$ cat config.mk
export PLATFORM = asap7
export DESIGN_NAME = fc_sender
export DESIGN_NICKNAME = d
export VERILOG_FILES = /design/src/rtl/fc_pkg.sv /design/src/rtl/fc_pause_mask.sv /design/src/rtl/fc_sender.sv
export SDC_FILE = /design/constraint.sdc
export NUM_CORES = 1
export LEC_CHECK = 0
export ABC_AREA = 1
export CAP_MARGIN = 20
export CORE_MARGIN = 1
export CORE_UTILIZATION = 45
export CORNER = BC
export CTS_BUF_LIST = BUFx8_ASAP7_75t_R
export CTS_CLUSTER_DIAMETER = 20
export CTS_CLUSTER_SIZE = 24
export DETAILED_ROUTE_END_ITERATION = 10
export DONT_BUFFER_PORTS = 1
export SETUP_SLACK_MARGIN = 40.0
export SYNTH_ARGS = -nofsm -noshare
export SYNTH_HDL_FRONTEND = slang
export SYNTH_SLANG_ARGS = --single-unit
export TNS_END_PERCENT = 10
$ cat constraint.sdc
# times in ps, capacitances in fF
create_clock -name clk -period 200 [get_ports clk]
set_clock_uncertainty 20 [all_clocks]
set_input_delay 10 -clock clk [delete_from_list [all_inputs] [get_ports clk]]
set_output_delay 10 -clock clk [all_outputs]
set_load 2 [all_outputs]
$ cat src/rtl/fc_pkg.sv
// Shared definitions for the FIFO flow-control blocks: state encoding, dest field
// position and counter width, used by the sender, the flow-control FSM and benches.
package fc_pkg;

  localparam int FC_DATA_W = 6;
  localparam int FC_CNT_W  = 8;
  localparam int NDEST     = 4;
  localparam int DEST_MSB  = FC_DATA_W - 1;
  localparam int DEST_LSB  = FC_DATA_W - 2;

  typedef enum logic [1:0] {
    ST_INIT = 2'd0,
    ST_RUN  = 2'd1,
    ST_HOLD = 2'd2,
    ST_ERR  = 2'd3
  } fc_state_t;

  function automatic logic [1:0] dest_of(input logic [FC_DATA_W-1:0] word);
    return word[DEST_MSB:DEST_LSB];
  endfunction

endpackage

$ cat src/rtl/fc_pause_mask.sv
// Per-destination pause mask. A pause raised this cycle is folded into eff at once,
// and wins over a resume on the same bit.
module fc_pause_mask
  import fc_pkg::*;
(
  input  logic             clk,
  input  logic             reset,
  input  logic [NDEST-1:0] pausa,
  input  logic [NDEST-1:0] continuar,
  output logic [NDEST-1:0] mask,
  output logic [NDEST-1:0] eff
);

  logic [NDEST-1:0] mask_reg;
  logic [NDEST-1:0] mask_next;

  assign mask_next = (mask_reg | pausa) & ~(continuar & ~pausa);

  always_ff @(posedge clk or posedge reset) begin
    if (reset) mask_reg <= '0;
    else       mask_reg <= mask_next;
  end

  assign mask = mask_reg;
  assign eff  = mask_reg | pausa;

endmodule

$ cat src/rtl/fc_sender.sv
// Transmit side of the FIFO flow-control protocol: moves words from a show-ahead source
// FIFO to four dest FIFOs. Define FC_STATS_EN to add sent/stall statistics counters.
module fc_sender
  import fc_pkg::*;
#(
  parameter int DATA_W = FC_DATA_W
`ifdef FC_STATS_EN
  ,
  parameter int CNT_W  = FC_CNT_W
`endif
) (
  input  logic              clk,
  input  logic              reset,
  input  logic              iniciar,
  input  logic              in_empty,
  input  logic [DATA_W-1:0] in_data,
  output logic              pop,
  input  logic [NDEST-1:0]  pausa,
  input  logic [NDEST-1:0]  continuar,
  input  logic              error_full,
  output logic [NDEST-1:0]  push,
  output logic [DATA_W-1:0] out_data,
  output logic              busy,
  output logic              err
`ifdef FC_STATS_EN
  ,
  output logic [NDEST*CNT_W-1:0] sent_cnt,
  output logic [CNT_W-1:0]       stall_cnt
`endif
);

  fc_state_t         state_reg;
  logic [NDEST-1:0]  push_reg;
  logic [DATA_W-1:0] out_data_reg;
  logic [NDEST-1:0]  mask;
  logic [NDEST-1:0]  eff;
  logic [NDEST-1:0]  dest_onehot;
  logic [1:0]        head_dest;
  logic              head_blocked;

  fc_pause_mask u_mask (
    .clk       (clk),
    .reset     (reset),
    .pausa     (pausa),
    .continuar (continuar),
    .mask      (mask),
    .eff       (eff)
  );

  assign head_dest    = in_data[DATA_W-1:DATA_W-2];
  assign head_blocked = eff[head_dest];

  genvar gi;
  generate
    for (gi = 0; gi < NDEST; gi++) begin : g_onehot
      assign dest_onehot[gi] = (head_dest == 2'(gi));
    end
  endgenerate

  // A blocked head stalls every destination; words are never reordered.
  assign pop = (state_reg == ST_RUN) & ~in_empty & ~head_blocked & ~error_full & ~reset;

  always_ff @(posedge clk or posedge reset) begin
    if (reset) begin
      state_reg    <= ST_INIT;
      push_reg     <= '0;
      out_data_reg <= '0;
    end else begin
      push_reg <= pop ? dest_onehot : '0;
      if (pop) out_data_reg <= in_data;
      if (error_full) begin
        state_reg <= ST_ERR;
      end else begin
        case (state_reg)
          ST_INIT: if (iniciar) state_reg <= ST_RUN;
          ST_RUN:  if (!in_empty && head_blocked) state_reg <= ST_HOLD;
          ST_HOLD: if (in_empty || !head_blocked) state_reg <= ST_RUN;
          ST_ERR:  state_reg <= ST_ERR;
          default: state_reg <= ST_INIT;
        endcase
      end
    end
  end

  assign push     = push_reg;
  assign out_data = out_data_reg;
  assign busy     = (state_reg == ST_RUN) & (pop | (|push_reg));
  assign err      = (state_reg == ST_ERR);

`ifdef FC_STATS_EN
  logic [CNT_W-1:0] stall_reg;

  generate
    for (gi = 0; gi < NDEST; gi++) begin : g_sent
      logic [CNT_W-1:0] sent_reg;
      always_ff @(posedge clk or posedge reset) begin
        if (reset)                             sent_reg <= '0;
        else if (push_reg[gi] && !(&sent_reg)) sent_reg <= sent_reg + 1'b1;
      end
      assign sent_cnt[gi*CNT_W +: CNT_W] = sent_reg;
    end
  endgenerate

  always_ff @(posedge clk or posedge reset) begin
    if (reset)                                      stall_reg <= '0;
    else if (state_reg == ST_HOLD && !(&stall_reg)) stall_reg <= stall_reg + 1'b1;
  end

  assign stall_cnt = stall_reg;
`endif

endmodule

**After elaboration in Yosys (flattened, before gate mapping)**

Cells that the tools add are included.
Widths: inputs -> output; s select.

- Flip-flop bits (word level): 16
- Output and inout port bits: 13
- Logic and storage cells: 45

- $lt $le $gt $ge: 1
- Equality and inequality tests: 9
- Mux-type cells: 8
- Bitwise gates (word level): 15
- Reductions and logical operators: 8

Operators with widths:

| cell | count |
|---|---|
| $and 4x4->4 | 2 |
| $eq 2x2->1 const B | 4 |
| $mux 2 | 4 |
| $not 4->4 | 2 |
| $pmux 2 s4 | 1 |
| $ne 3x3->1 const B | 2 |
| $and 1x1->1 | 5 |
| $eq 2x1->1 const B | 2 |
| $logic_not 2->1 | 2 |
| $mux 4 | 1 |
| $not 1->1 | 4 |
| $or 4x4->4 | 1 |
| $reduce_or 4->1 | 1 |
| $lt 2x3->1 const B | 1 |
| $ne 3x2->1 const B | 1 |
| $reduce_and 3->1 | 1 |
| $bmux 1 s2 | 1 |
| $logic_not 1->1 | 2 |
| $logic_and 1x1->1 | 1 |
| $logic_or 1x1->1 | 1 |
| $mux 1 | 1 |
| $or 1x1->1 | 1 |

**Longest topological paths before layout**

Gate-level depths: netlist of the first run.

- Depth after elaboration: 9
- Mapped depth: 8

**Cells and area by module**

From an unflattened synthesis of the first run, not the netlist that was laid out.

- Cell total of the unflattened synthesis: 95
- Area total of the unflattened synthesis: 12.553 um^2

By module, submodules not included:

| module | instances | cells each | area each (um^2) |
|---|---|---|---|
| fc_sender | 1 | 73 | 9.725 |
| fc_pause_mask | 1 | 22 | 2.829 |

**Least setup slack after synthesis of the first run**

No wires, ideal clock.

- Path kind: register -> register
- Start: register state_reg[0]
- End: register push_reg[2] (netlist: push[2])
- Setup time: 14.8 ps
- Arrival time: 155.3 ps
- Slack: 9.9 ps
- Cell stages (with the launch flop): 7
- Buffers on the path: 1
- Clock period less this slack: 190.1 ps
- Path through: DFFASRHQNx1 > INVx1 > NAND2x1 > OR4x1 > NOR2x2 > BUFx12f > AND3x2

- Cells in the longest elaborated chain, start to end: 6

RTL lines:

| item | RTL line | source |
|---|---|---|
| start: declaration | fc_sender.sv:32 | `fc_state_t state_reg;` |
| start signal: assignment | fc_sender.sv:65 | `state_reg <= ST_INIT;` |
| start signal: assignment | fc_sender.sv:72 | `state_reg <= ST_ERR;` |
| start signal: assignment | fc_sender.sv:75 | `ST_INIT: if (iniciar) state_reg <= ST_RUN;` |
| $eq 2x1->1 | fc_sender.sv:61 | `assign pop = (state_reg == ST_RUN) & ~in_empty & ~head_blocked & ~error_full & ~reset;` |
| $and 1x1->1 (4 in series) | fc_sender.sv:61 |  |
| net pop | fc_sender.sv:17 | `output logic pop,` |
| $mux 4 | fc_sender.sv:69 | `push_reg <= pop ? dest_onehot : '0;` |
| end signal: assignment | fc_sender.sv:69 |  |
| end: declaration | fc_sender.sv:33 | `logic [NDEST-1:0] push_reg;` |

The timed path passes the listed nets, and every way through them passes these cells.
A chain may end at the register's enable or synchronous reset.

**Worst setup path in the final report of the first run**

- Start: register state_reg[0]
- End: output busy

- Cells in the longest elaborated chain, start to end: 7

RTL lines:

| item | RTL line | source |
|---|---|---|
| $eq 2x1->1 (*) | fc_sender.sv:61, fc_sender.sv:87 |  |
| $and 1x1->1 (4 in series) | fc_sender.sv:61 |  |
| $or 1x1->1 | fc_sender.sv:87 | `assign busy = (state_reg == ST_RUN) & (pop \| (\|push_reg));` |
| $and 1x1->1 (*) | fc_sender.sv:87 |  |
| end: declaration | fc_sender.sv:23 | `output logic busy,` |

Every way passes the cells marked *; elsewhere a longest branch is shown, timed or not.

==> metrics.md, run 1 <==
| Metric | Value |
|---|---|
| I/O pin count | 32 |
| Max cap viols | 0 |
| Initial Utilization | 46.8% |
| Fin. max-slew vios | 0 |
| Seq/Total Area, Yosys | 48.7% |
| Row count | 19 |
| Syn_area_per_cell | 0.137 um^2 |
| FF-to-FF End | out_data[5] |
| Cell Area, Synth | 12.5 um^2 |
| Hold Path Origin | error_full |
| YS warnings | 1 |
| Die height | 7.26 um |
| P_leak | 11.3 nW |
| Period utilization | 97.4% |
| CTS tree | done |
| Maximum VDD drop | 7.56 mV |
| Hold Path Class | in -> reg |
| Storage element area | 6.07 um^2 |
| Ant diodes | 0 |
| Synth top area cells | DFFASRHQNx1 49%, NOR2x1 11%, INVx1 7.7% |
| FF-to-FF path depth | 10 |
| CP max stage delay | 45 ps |
| Max Freq | 5130 MHz |
| Number of global-route vias before repair | 1095 |
| Placement Cell Area | 14.4 um^2 |
| Final Critical Period | 195 ps |
| Post-route setup slack | 5.11 ps |
| # setup viols final | 0 |
| Slew headroom | 69.7% |
| Hpwl dp | 155 um |
| Port bufs | 0 |
| Layout net count | 197 |
| Reg-to-reg slack, setup | 10 ps |
| Ys flop type | DFFASRHQNx1 |
| First-pass GRT wire length | 425 um |
| Clock tree buffer depth | 2 |
| Startpoint types | flip-flop |
| WL final | 247 um |
| Drt first pass iters | 2 |
| Fraction of layout cells with a size suffix above 1 | 51.7% |
| Final instance area | 20.0 um^2 |
| Area of the multi-input gates | 5.31 um^2 |
| Die area | 52.7 um^2 |
| Max reg flops | 6 |
| Detailed Route Iter0 Violations | 28 |
| Root Driver | BUFx8 |
| Clock Latency Late Sink | 33 ps |
| Chip width | 7.26 um |
| Congestion Overflow GR | 0 |
| WS Path Type | reg -> out |
| Synth top cells by count | 22 x INVx1, 16 x DFFASRHQNx1, 15 x NOR2x1 |
| GPL Wtd Cong | 0.497 |
| Final hold violation count | 0 |
| DR vias/cell | 4.81 |
| Crit path capture | busy |
| Via count | 1029 |
| Clk sink count | 16 |
| Netlist cell types | 21 |
| Outcome | complete, no violations |
| WP data arrival | 165 ps |
| Area of the core | 26.6 um^2 |
| CTS H-Tree Depth | 1 |
| Drt wl/cell | 1.15 um |
| Post-synth top area share | 48.7% |
| DRC errors left | 0 |
| Clock buffer count from CTS | 3 |
| Area Growth Syn to Fin | 60.5% |
| RSZ-0062 raised after global routing | true |
| FFs w/ async S/R, synth | 100% |
| Antenna viol nets, final | 0 |
| CP required | 170 ps |
| GR Util All Layers | 6.40% |
| Reg2reg start | u_mask.mask[1] |
| Number of synthesized register bits | 16 |
| Slew @ Worst Pin | 97.0 ps |
| Setup crit end kind | output pin |
| Clock transition at the registers of the reported paths | 10 ps |
| Critical Path Start | state_reg[0] |
| Worst path slowest cell | DFFASRHQNx1 |
| Pre-CTS setup slack | 14.8 ps |
| Worst Path Max Fanout | 5 |
| Synth Instances | 91 |
| Largest net degree at the start of global routing | 17 |
| Fill cells | 138 |
| PwrDens | 13400 mW/mm^2 |
| Leading area contributor after synthesis | DFFASRHQNx1 |
| Dominant cell by count in the synthesized netlist | INVx1 |
| Worst-path cell chain | INVx2, NAND2x1, OR4x1, NOR2x2, OA211x2 |
-- worst min path at each step --
stage	end	slack [ps]	cells after the start
CTS	state_reg[0]	1	4
floorplan	push[1]	-11	1
detailed placement	push[1]	-9	1
global route	state_reg[0]	2	4
finish	state_reg[0]	2	4
global placement	push[1]	-9	1
-- metal layers --
metal | routed length (um) | part of all wire, % | up-vias | global-route usage [%]
M7 | 0 | 0 | - | 0
M6 | 0 | 0 | 0 | 0
M5 | 15 | 6.1 | 0 | 3.32
M4 | 24 | 9.7 | 21 | 2.92
M3 | 124 | 50 | 50 | 13.6
M2 | 82 | 33 | 533 | 11.6
M1 | - | - | 425 | -
-- report_power, final --
part	switching, W	internal [W]	total (W)
Combinational	0.0000275	0.0000303	0.0000577
Clock	0.0000378	0.0000680	0.000106
Sequential	0.00000337	0.000101	0.000105
Total	0.0000686	0.000200	0.000268
-- cells by family after synthesis --
kind of cell / count (synthesis) / synth area share (%)
flip-flops: 16 / 48.7
AND/OR/NAND/NOR: 35 / 28.5
buffers and inverters: 25 / 10.8
AO/OA/AOI/OAI: 14 / 11.7
other: 1 / 0.351
-- worst max-delay path, delay by kind of cell (launching register included) --
kind                   cells  cell delay (ps)
and+or+nand+nor            3               52
DFF                        1               45
AOI/OAI and AO/OA          1               24
buffers and inverters      1               10
-- repair_timing --
action                                 in CTS  in global routing
gates resized for setup                     0                  6
setup buffers                               4                  0
hold buffers                               60                  0
pin swaps                                   2                  3
setup endpoints to repair                  13                 13
endpoints found under the hold margin      32                  0
-- per-stage QoR --
stage	cells	util [%]	total power [W]	TNS, ps	hold WS [ps]
after floorplan	106	-	0.000130	0	-10.7
after global placement	147	54.1	0.000131	0	-9.34
after detailed placement	147	54.1	0.000132	0	-9.41
after CTS	214	73.8	0.000267	0	1.19
after global routing	214	75.2	0.000274	-1.28	2.42
final	214	75.2	0.000268	0	1.68
-- layout make-up --
cell class                      count  area share (%)
Inverter                           24            5.47
Tap cell                           38            5.54
Sequential cell                    16            30.3
Timing Repair Buffer               68            26.0
Clock buffer                        3            2.63
Multi-Input combinational cell     49            26.5
Tie cell                           16            3.50
-- cell usage in the layout (no fill, tap or decap), types with 2 or more instances in the layout --
cell         count
NAND2x2          3
INVx1           21
INVx2            3
TIEHIx1         16
AND2x2           3
NAND2x1          4
AO21x1          10
BUFx8            3
BUFx2           60
NOR2x2           5
OR4x1            3
BUFx6f           2
DFFASRHQNx1     16
NOR2x1          12
BUFx3            6
Power figures use the tool's default switching activity.
==> inputs of run 2 (changes only) <==
--- a/config.mk
+++ b/config.mk
@@ -15,6 +15,7 @@
 export CTS_CLUSTER_SIZE = 24
 export DETAILED_ROUTE_END_ITERATION = 10
 export DONT_BUFFER_PORTS = 1
+export RECOVER_POWER = 100
 export SETUP_SLACK_MARGIN = 40.0
 export SYNTH_ARGS = -nofsm -noshare
 export SYNTH_HDL_FRONTEND = slang
==> metrics.md, run 2 (same netlist as run 1, synthesis figures left out) <==
| Metric | Value |
|---|---|
| Period utilization | 97.4% (about the same) |
| Startpoint types | flip-flop (unchanged) |
| Die height | 7.26 um (unchanged) |
| Clk pwr share | 39.4% (about the same) |
| Clock transition at the registers of the reported paths | 10 ps (about the same) |
| Crit path buf inv count | 1 (unchanged) |
| Fraction of layout cells with a size suffix above 1 | 51.7% (unchanged) |
| Layout net count | 197 (unchanged) |
| Outcome | complete, no violations (unchanged) |
| Number of global-route vias before repair | 1095 (unchanged) |
| Clock Latency Late Sink | 33 ps (about the same) |
| Clock buffer count from CTS | 3 (unchanged) |
| Setup crit end kind | output pin (unchanged) |
| Chip width | 7.26 um (unchanged) |
| Root Driver | BUFx8 (unchanged) |
| Worst-path cell chain | INVx2, NAND2x1, OR4x1, NOR2x2, OA211x2 (unchanged) |
| Hold Path Class | in -> reg (unchanged) |
| First-pass GRT wire length | 425 um (unchanged) |
| WP data arrival | 165 ps (about the same) |
| Logic pwr share | 21.5% (about the same) |
| FF-to-FF End | out_data[5] (unchanged) |
| RSZ-0062 raised after global routing | true (unchanged) |
| Placement Cell Area | 14.4 um^2 (unchanged) |
| Antenna viol nets, final | 0 (unchanged) |
| Final Critical Period | 195 ps (about the same) |
| Clk sink count | 16 (unchanged) |
| Setup_tns | 0 ps (unchanged) |
| WS Path Type | reg -> out (unchanged) |
| Final core occ | 75.1% (was 75.2%) |
| Via count | 1029 (unchanged) |
| Post-route setup slack | 5.14 ps (was 5.11 ps) |
| Final instance area | 20.0 um^2 (about the same) |
| GR Util All Layers | 6.40% (unchanged) |
| I/O pin count | 32 (unchanged) |
| Max cap viols | 0 (unchanged) |
| Congestion Overflow GR | 0 (unchanged) |
| Final hold violation count | 0 (unchanged) |
| Area of the core | 26.6 um^2 (unchanged) |
| Most common cell after layout, fill and taps aside | BUFx2 (unchanged) |
| Commonest cells after routing, fill and taps aside | 61 x BUFx2, 21 x INVx1, 16 x DFFASRHQNx1, 16 x TIEHIx1, 12 x NOR2x1 (was 60 x BUFx2, 21 x INVx1, 16 x DFFASRHQNx1, 16 x TIEHIx1, 12 x NOR2x1) |
| CTS tree | done (unchanged) |
| Power after layout | 0.000268 W (unchanged) |
| FF-to-FF path depth | 10 (unchanged) |
| Row count | 19 (unchanged) |
| Max Freq | 5130 MHz (about the same) |
| WL final | 247 um (unchanged) |
| Port bufs | 0 (unchanged) |
| Slew @ Worst Pin | 97.0 ps (about the same) |
| # setup viols final | 0 (unchanged) |
| Worst path top cell family by delay | simple AND/OR/NAND/NOR gates (unchanged) |
| Initial Utilization | 46.8% (unchanged) |
| Area Growth Syn to Fin | 60.4% (was 60.5%) |
| Slew headroom | 69.7% (about the same) |
| Fill cells | 139 (was 138) |
| Crit path capture | busy (unchanged) |
| Critical Path Start | state_reg[0] (unchanged) |
| Hpwl dp | 155 um (unchanged) |
| Flop pwr share | 39.0% (about the same) |
| Fin. max-slew vios | 0 (unchanged) |
| DR vias/cell | 4.81 (unchanged) |
| Maximum VDD drop | 7.56 mV (unchanged) |
| Largest net degree at the start of global routing | 17 (unchanged) |
| Drt wl/cell | 1.15 um (unchanged) |
| GPL Wtd Cong | 0.497 (unchanged) |
| Reg2reg start | u_mask.mask[1] (unchanged) |
| Pre-CTS setup slack | 14.8 ps (unchanged) |
| PwrDens | 13400 mW/mm^2 (about the same) |
| Worst path slowest cell | DFFASRHQNx1 (unchanged) |
| CP required | 170 ps (about the same) |
| Ant diodes | 0 (unchanged) |
| Die area | 52.7 um^2 (unchanged) |
| DRC errors left | 0 (unchanged) |
| Drt first pass iters | 2 (unchanged) |
| CP max stage delay | 45 ps (about the same) |
| Detailed Route Iter0 Violations | 28 (unchanged) |
| Sw Share | 25.6% (about the same) |
| CTS H-Tree Depth | 1 (unchanged) |
| Worst Path Max Fanout | 5 (unchanged) |
| P_leak | 11.3 nW (about the same) |
| Reg-to-reg slack, setup | 10 ps (about the same) |
| Max reg flops | 6 (unchanged) |
| Clock tree buffer depth | 2 (unchanged) |
| Internal Pwr Total | 0.000200 W (unchanged) |
| Psw | 0.0000686 W (about the same) |
| Cell depth of the worst setup path | 5 (unchanged) |
run 2: cell count changes in the layout (fill, tap and decap cells not counted):
cell | previous run | this run
BUFx2 | 60 | 61
BUFx3 | 6 | 5
run 2: worst min path at each step:
| stage | slack (ps) | cells after the start | from | end |
|---|---|---|---|---|
| finish | 2 | 4 | error_full | state_reg[0] |
| global route | 2 | 4 | error_full | state_reg[0] |
| CTS | 1 | 4 | error_full | state_reg[0] |
| detailed placement | -9 | 1 | in_data[4] | push[1] |
| global placement | -9 | 1 | in_data[4] | push[1] |
| floorplan | -11 | 1 | in_data[4] | push[1] |
run 2: tightest hold or removal path: cells and delay by family:
kind | cells | cell delay, ps
AO/OA/AOI/OAI | 1 | 13
buffers and inverters | 2 | 25
AND/OR/NAND/NOR | 1 | 18
run 2: cell type report:
class / instances / area, um^2 / share of cell area, %
Tap cell: 38 / 1.11 / 5.55
Timing Repair Buffer: 68 / 5.18 / 25.9
Inverter: 24 / 1.09 / 5.47
Tie cell: 16 / 0.700 / 3.50
Clock buffer: 3 / 0.525 / 2.63
Multi-Input combinational cell: 49 / 5.31 / 26.6
Sequential cell: 16 / 6.07 / 30.4
run 2: timing repair:
action | 4_1_cts | 5_1_grt
pin swaps | 2 | 3
setup buffers | 4 | 0
endpoints found under the hold margin | 32 | 0
hold buffers | 60 | 0
gates resized for setup | 0 | 6
setup endpoints to repair | 13 | 13
run 2: metrics by stage:
step | instances | hold slack [ps]
floorplan | 106 | -10.7
global placement | 147 | -9.34
detailed placement | 147 | -9.41
CTS | 214 | 1.19
global route | 214 | 2.42
finish | 214 | 1.68
run 2: power groups by stage:
stage          Sequential, W  Clock, W  Combinational (W)
3_5_place_dp        0.000106         0          0.0000256
4_1_cts             0.000104  0.000107          0.0000557
5_1_grt             0.000105  0.000109          0.0000602
6_report            0.000105  0.000106          0.0000577
2_1_floorplan       0.000106         0          0.0000241
3_3_place_gp        0.000106         0          0.0000255
run 2: per-layer routing:
layer,share of wire [%],routed length [um],up-vias,global-route usage (%)
M7,0,0,-,0
M6,0,0,0,0
M5,6.1,15,0,3.32
M4,9.7,24,21,2.92
M3,50,124,50,13.6
M2,33,82,533,11.6
M1,-,-,425,-
==> inputs of run 3 (changes only) <==
--- a/config.mk
+++ b/config.mk
@@ -5,9 +5,8 @@
 export SDC_FILE = /design/constraint.sdc
 export NUM_CORES = 1
 export LEC_CHECK = 0
-export ABC_AREA = 1
+export ABC_AREA = 0
 export CAP_MARGIN = 20
-export CORE_MARGIN = 1
 export CORE_UTILIZATION = 45
 export CORNER = BC
 export CTS_BUF_LIST = BUFx8_ASAP7_75t_R
==> metrics.md, run 3 <==
| Metric | Value |
|---|---|
| Outcome | finished with violations (was complete, no violations) |
| Failing checks | hold timing |
| Max cap viols | 0 (unchanged) |
| Drt wl/cell | 1.36 um (was 1.15 um) |
| Congestion Overflow GR | 0 (unchanged) |
| Layout net count | 188 (was 197) |
| Hold Path Class | in -> reg (unchanged) |
| Adder-Cell Fraction of Synth Area | 0% (unchanged) |
| WL final | 279 um (was 247 um) |
| Hpwl dp | 164 um (was 155 um) |
| YS warnings | 1 (unchanged) |
| Psw | 0.0000607 W (was 0.0000686 W) |
| First-pass GRT wire length | 470 um (was 425 um) |
| I/O pin count | 32 (unchanged) |
| Die area | 52.2 um^2 (was 52.7 um^2) |
| Post-synth top area share | 49.3% (was 48.7%) |
| Detailed Route Iter0 Violations | 3 (was 28) |
| Largest family of logic cells by synthesized area | compound AO/OA/AOI/OAI gates (was simple AND/OR/NAND/NOR gates) |
| Simple-gate share of the synthesized area | 14.8% (was 28.5%) |
| Slew @ Worst Pin | 50.0 ps (was 97.0 ps) |
| Number of synthesized register bits | 16 (unchanged) |
| Clock transition at the registers of the reported paths | 10 ps (about the same) |
| Hold Slack | -3.77 ps (was 1.68 ps) |
| DRC errors left | 0 (unchanged) |
| CTS H-Tree Depth | 1 (unchanged) |
| Flop pwr share | 35.9% (was 39.0%) |
| Commonest cells after routing, fill and taps aside | 64 x BUFx2, 24 x INVx1, 16 x DFFASRHQNx1, 16 x TIEHIx1, 7 x OR3x1 (was 61 x BUFx2, 21 x INVx1, 16 x DFFASRHQNx1, 16 x TIEHIx1, 12 x NOR2x1) |
| Netlist cell types | 22 (was 21) |
| Area of the core | 26.6 um^2 (unchanged) |
| Cell Area, Synth | 12.3 um^2 (was 12.5 um^2) |
| Max reg flops | 6 (unchanged) |
| Largest net degree at the start of global routing | 17 (unchanged) |
| Final hold violation count | 4 (was 0) |
| DR vias/cell | 5.16 (was 4.81) |
| CTS tree | done (unchanged) |
| GPL Wtd Cong | 0.477 (was 0.497) |
| Sw Share | 25.3% (was 25.6%) |
| FFs w/ async S/R, synth | 100% (unchanged) |
| Internal Pwr Total | 0.000179 W (was 0.000200 W) |
| Dominant cell by count in the synthesized netlist | INVx1 (unchanged) |
| RSZ-0062 raised after global routing | true (unchanged) |
| Max Freq | 5200 MHz (was 5130 MHz) |
| Period utilization | 96.1% (was 97.4%) |
| Fraction of layout cells with a size suffix above 1 | 53.9% (was 51.7%) |
| Logic pwr share | 20.3% (was 21.5%) |
| Compound-Gate Fraction of Synth Area | 24.6% (was 11.7%) |
| Ant diodes | 0 (unchanged) |
| Clk sink count | 16 (unchanged) |
| Clock tree buffer depth | 2 (unchanged) |
| Most common cell after layout, fill and taps aside | BUFx2 (unchanged) |
| CP max stage delay | 39 ps (was 45 ps) |
| Via count | 1057 (was 1029) |
| Setup crit end kind | flip-flop (was output pin) |
| Chip width | 7.23 um (was 7.26 um) |
| Clk pwr share | 43.8% (was 39.4%) |
| Initial Utilization | 46.2% (was 46.8%) |
| Maximum VDD drop | 6.55 mV (was 7.56 mV) |
| Synth Instances | 84 (was 91) |
| Synth top area cells | DFFASRHQNx1 49%, AO211x2 11%, INVx1 8.5% (was DFFASRHQNx1 49%, NOR2x1 11%, INVx1 7.7%) |
| Port bufs | 0 (unchanged) |
| CP required | 209 ps (was 170 ps) |
| Final Critical Period | 192 ps (was 195 ps) |
| Area Growth Syn to Fin | 56.9% (was 60.4%) |
| Leading area contributor after synthesis | DFFASRHQNx1 (unchanged) |
| GR Util All Layers | 7.27% (was 6.40%) |
| WS Path Type | reg -> reg (was reg -> out) |
| Setup_tns | 0 ps (unchanged) |
| # setup viols final | 0 (unchanged) |
| P_leak | 9.71 nW (was 11.3 nW) |
| Seq/Total Area, Yosys | 49.3% (was 48.7%) |
| Worst path top cell family by delay | compound AO/OA/AOI/OAI gates (was simple AND/OR/NAND/NOR gates) |
| Startpoint types | flip-flop (unchanged) |
| Fill cells | 155 (was 139) |
| Worst-path cell chain | INVx1, OR3x1, AO21x2, BUFx2, OA211x2, OR3x1 (was INVx2, NAND2x1, OR4x1, NOR2x2, OA211x2) |
| Drt first pass iters | 2 (unchanged) |
| Syn_area_per_cell | 0.146 um^2 (was 0.137 um^2) |
| WP data arrival | 201 ps (was 165 ps) |
| Synth top cells by count | 24 x INVx1, 16 x DFFASRHQNx1, 7 x OR3x1 (was 22 x INVx1, 16 x DFFASRHQNx1, 15 x NOR2x1) |
| Root Driver | BUFx8 (unchanged) |
| Clock Latency Late Sink | 33 ps (about the same) |
| Count of hold-fix buffers inserted at cts | 58 (was 60) |
| Die height | 7.23 um (was 7.26 um) |
| Fin. max-slew vios | 0 (unchanged) |
| Row count | 19 (unchanged) |
| Number of global-route vias before repair | 1065 (was 1095) |
| Crit path buf inv count | 2 (was 1) |
| Clock buffer count from CTS | 3 (unchanged) |
| XOR/XNOR share of the synthesized area | 0% (unchanged) |
| Worst path slowest cell | DFFASRHQNx1 (unchanged) |
| Ys flop type | DFFASRHQNx1 (unchanged) |
| Slew headroom | 84.4% (was 69.7%) |
| Area of the multi-input gates | 4.84 um^2 (was 5.31 um^2) |
| Crit-path most repeated cell | OR3x1 |
| Storage element area | 6.07 um^2 (unchanged) |
| Antenna viol nets, final | 0 (unchanged) |
| PwrDens | 12400 mW/mm^2 (was 13400 mW/mm^2) |
| Worst Path Max Fanout | 10 (was 5) |
run 3: cell count changes after synthesis, sizes merged, moves of 3 or more:
cell	previous run	this run
NAND2	7	2
OR3	0	7
NOR2	17	4
AND2	4	0
AND4	0	3
OA21	0	6
OR4	3	0
AO21	10	3
AO211	0	6
run 3: logic make-up (layout without fill, tap and decap cells):
logic type,count (synthesis),in the layout
compound gates,21,21
flops,16,16
other cells,1,16
buf+inv,27,95
simple gates,19,19
run 3: repair_timing:
item                       4_1_cts  5_1_grt
gates resized for setup          1        0
setup endpoints to repair       13       14
setup buffers                    5        0
pin swaps                        2        0
hold endpoints to repair        32        4
run 3: cell type report:
| class | count | area share, % |
|---|---|---|
| clock buffer | 3 | 2.72 |
| inverter | 25 | 5.82 |
| timing repair buffer | 67 | 25.5 |
| multi-input combinational | 40 | 25.1 |
| tap | 38 | 5.74 |
| sequential | 16 | 31.4 |
| tie | 16 | 3.63 |
run 3: per-stage QoR:
| step | worst slack (ps) | total power [W] | utilization [%] | instance area [um^2] | std cells |
|---|---|---|---|---|---|
| after floorplan | 22.6 | 0.000105 | - | 13.0 | 99 |
| after global placement | 17.1 | 0.000105 | 53.3 | 14.2 | 139 |
| after detailed placement | 14.3 | 0.000106 | 53.3 | 14.2 | 139 |
| after CTS | 8.00 | 0.000240 | 72.9 | 19.4 | 205 |
| after global routing | 2.91 | 0.000248 | 72.5 | 19.3 | 205 |
| final | 7.81 | 0.000239 | 72.5 | 19.3 | 205 |
run 3: worst reg2reg max path: stages, from the launching register on:
cell	delay [ps]
DFFASRHQNx1	39
INVx1	9
OR3x1	20
AO21x2	19
BUFx2	25
OA211x2	34
OR3x1	21
run 3: layer usage:
layer	routed length (um)	GRT usage [%]
M7	0	0
M6	0	0
M5	25	4.49
M4	23	2.68
M3	139	15.3
M2	90	13.3
run 3: worst paths after layout:
path / to / from / slack, ps / depth (start not counted)
max in group asynchronous: out_data[0] / reset / 146 / 5
setup reg to reg: state_reg[1] / u_mask.mask[0] / 8 / 6
min in group asynchronous: u_mask.mask[0] / reset / 1 / 5
hold / removal: push[0] / reset / -4 / 4
setup / recovery: state_reg[1] / u_mask.mask[0] / 8 / 6
hold reg to reg: out_data[0] / out_data[0] / 35 / 2
run 3: power groups by stage:
stage / clock network, W / registers, W / logic (W)
floorplan: 0 / 0.0000875 / 0.0000175
CTS: 0.000106 / 0.0000860 / 0.0000475
detailed placement: 0 / 0.0000876 / 0.0000179
global route: 0.000111 / 0.0000860 / 0.0000506
global placement: 0 / 0.0000876 / 0.0000179
finish: 0.000105 / 0.0000860 / 0.0000485
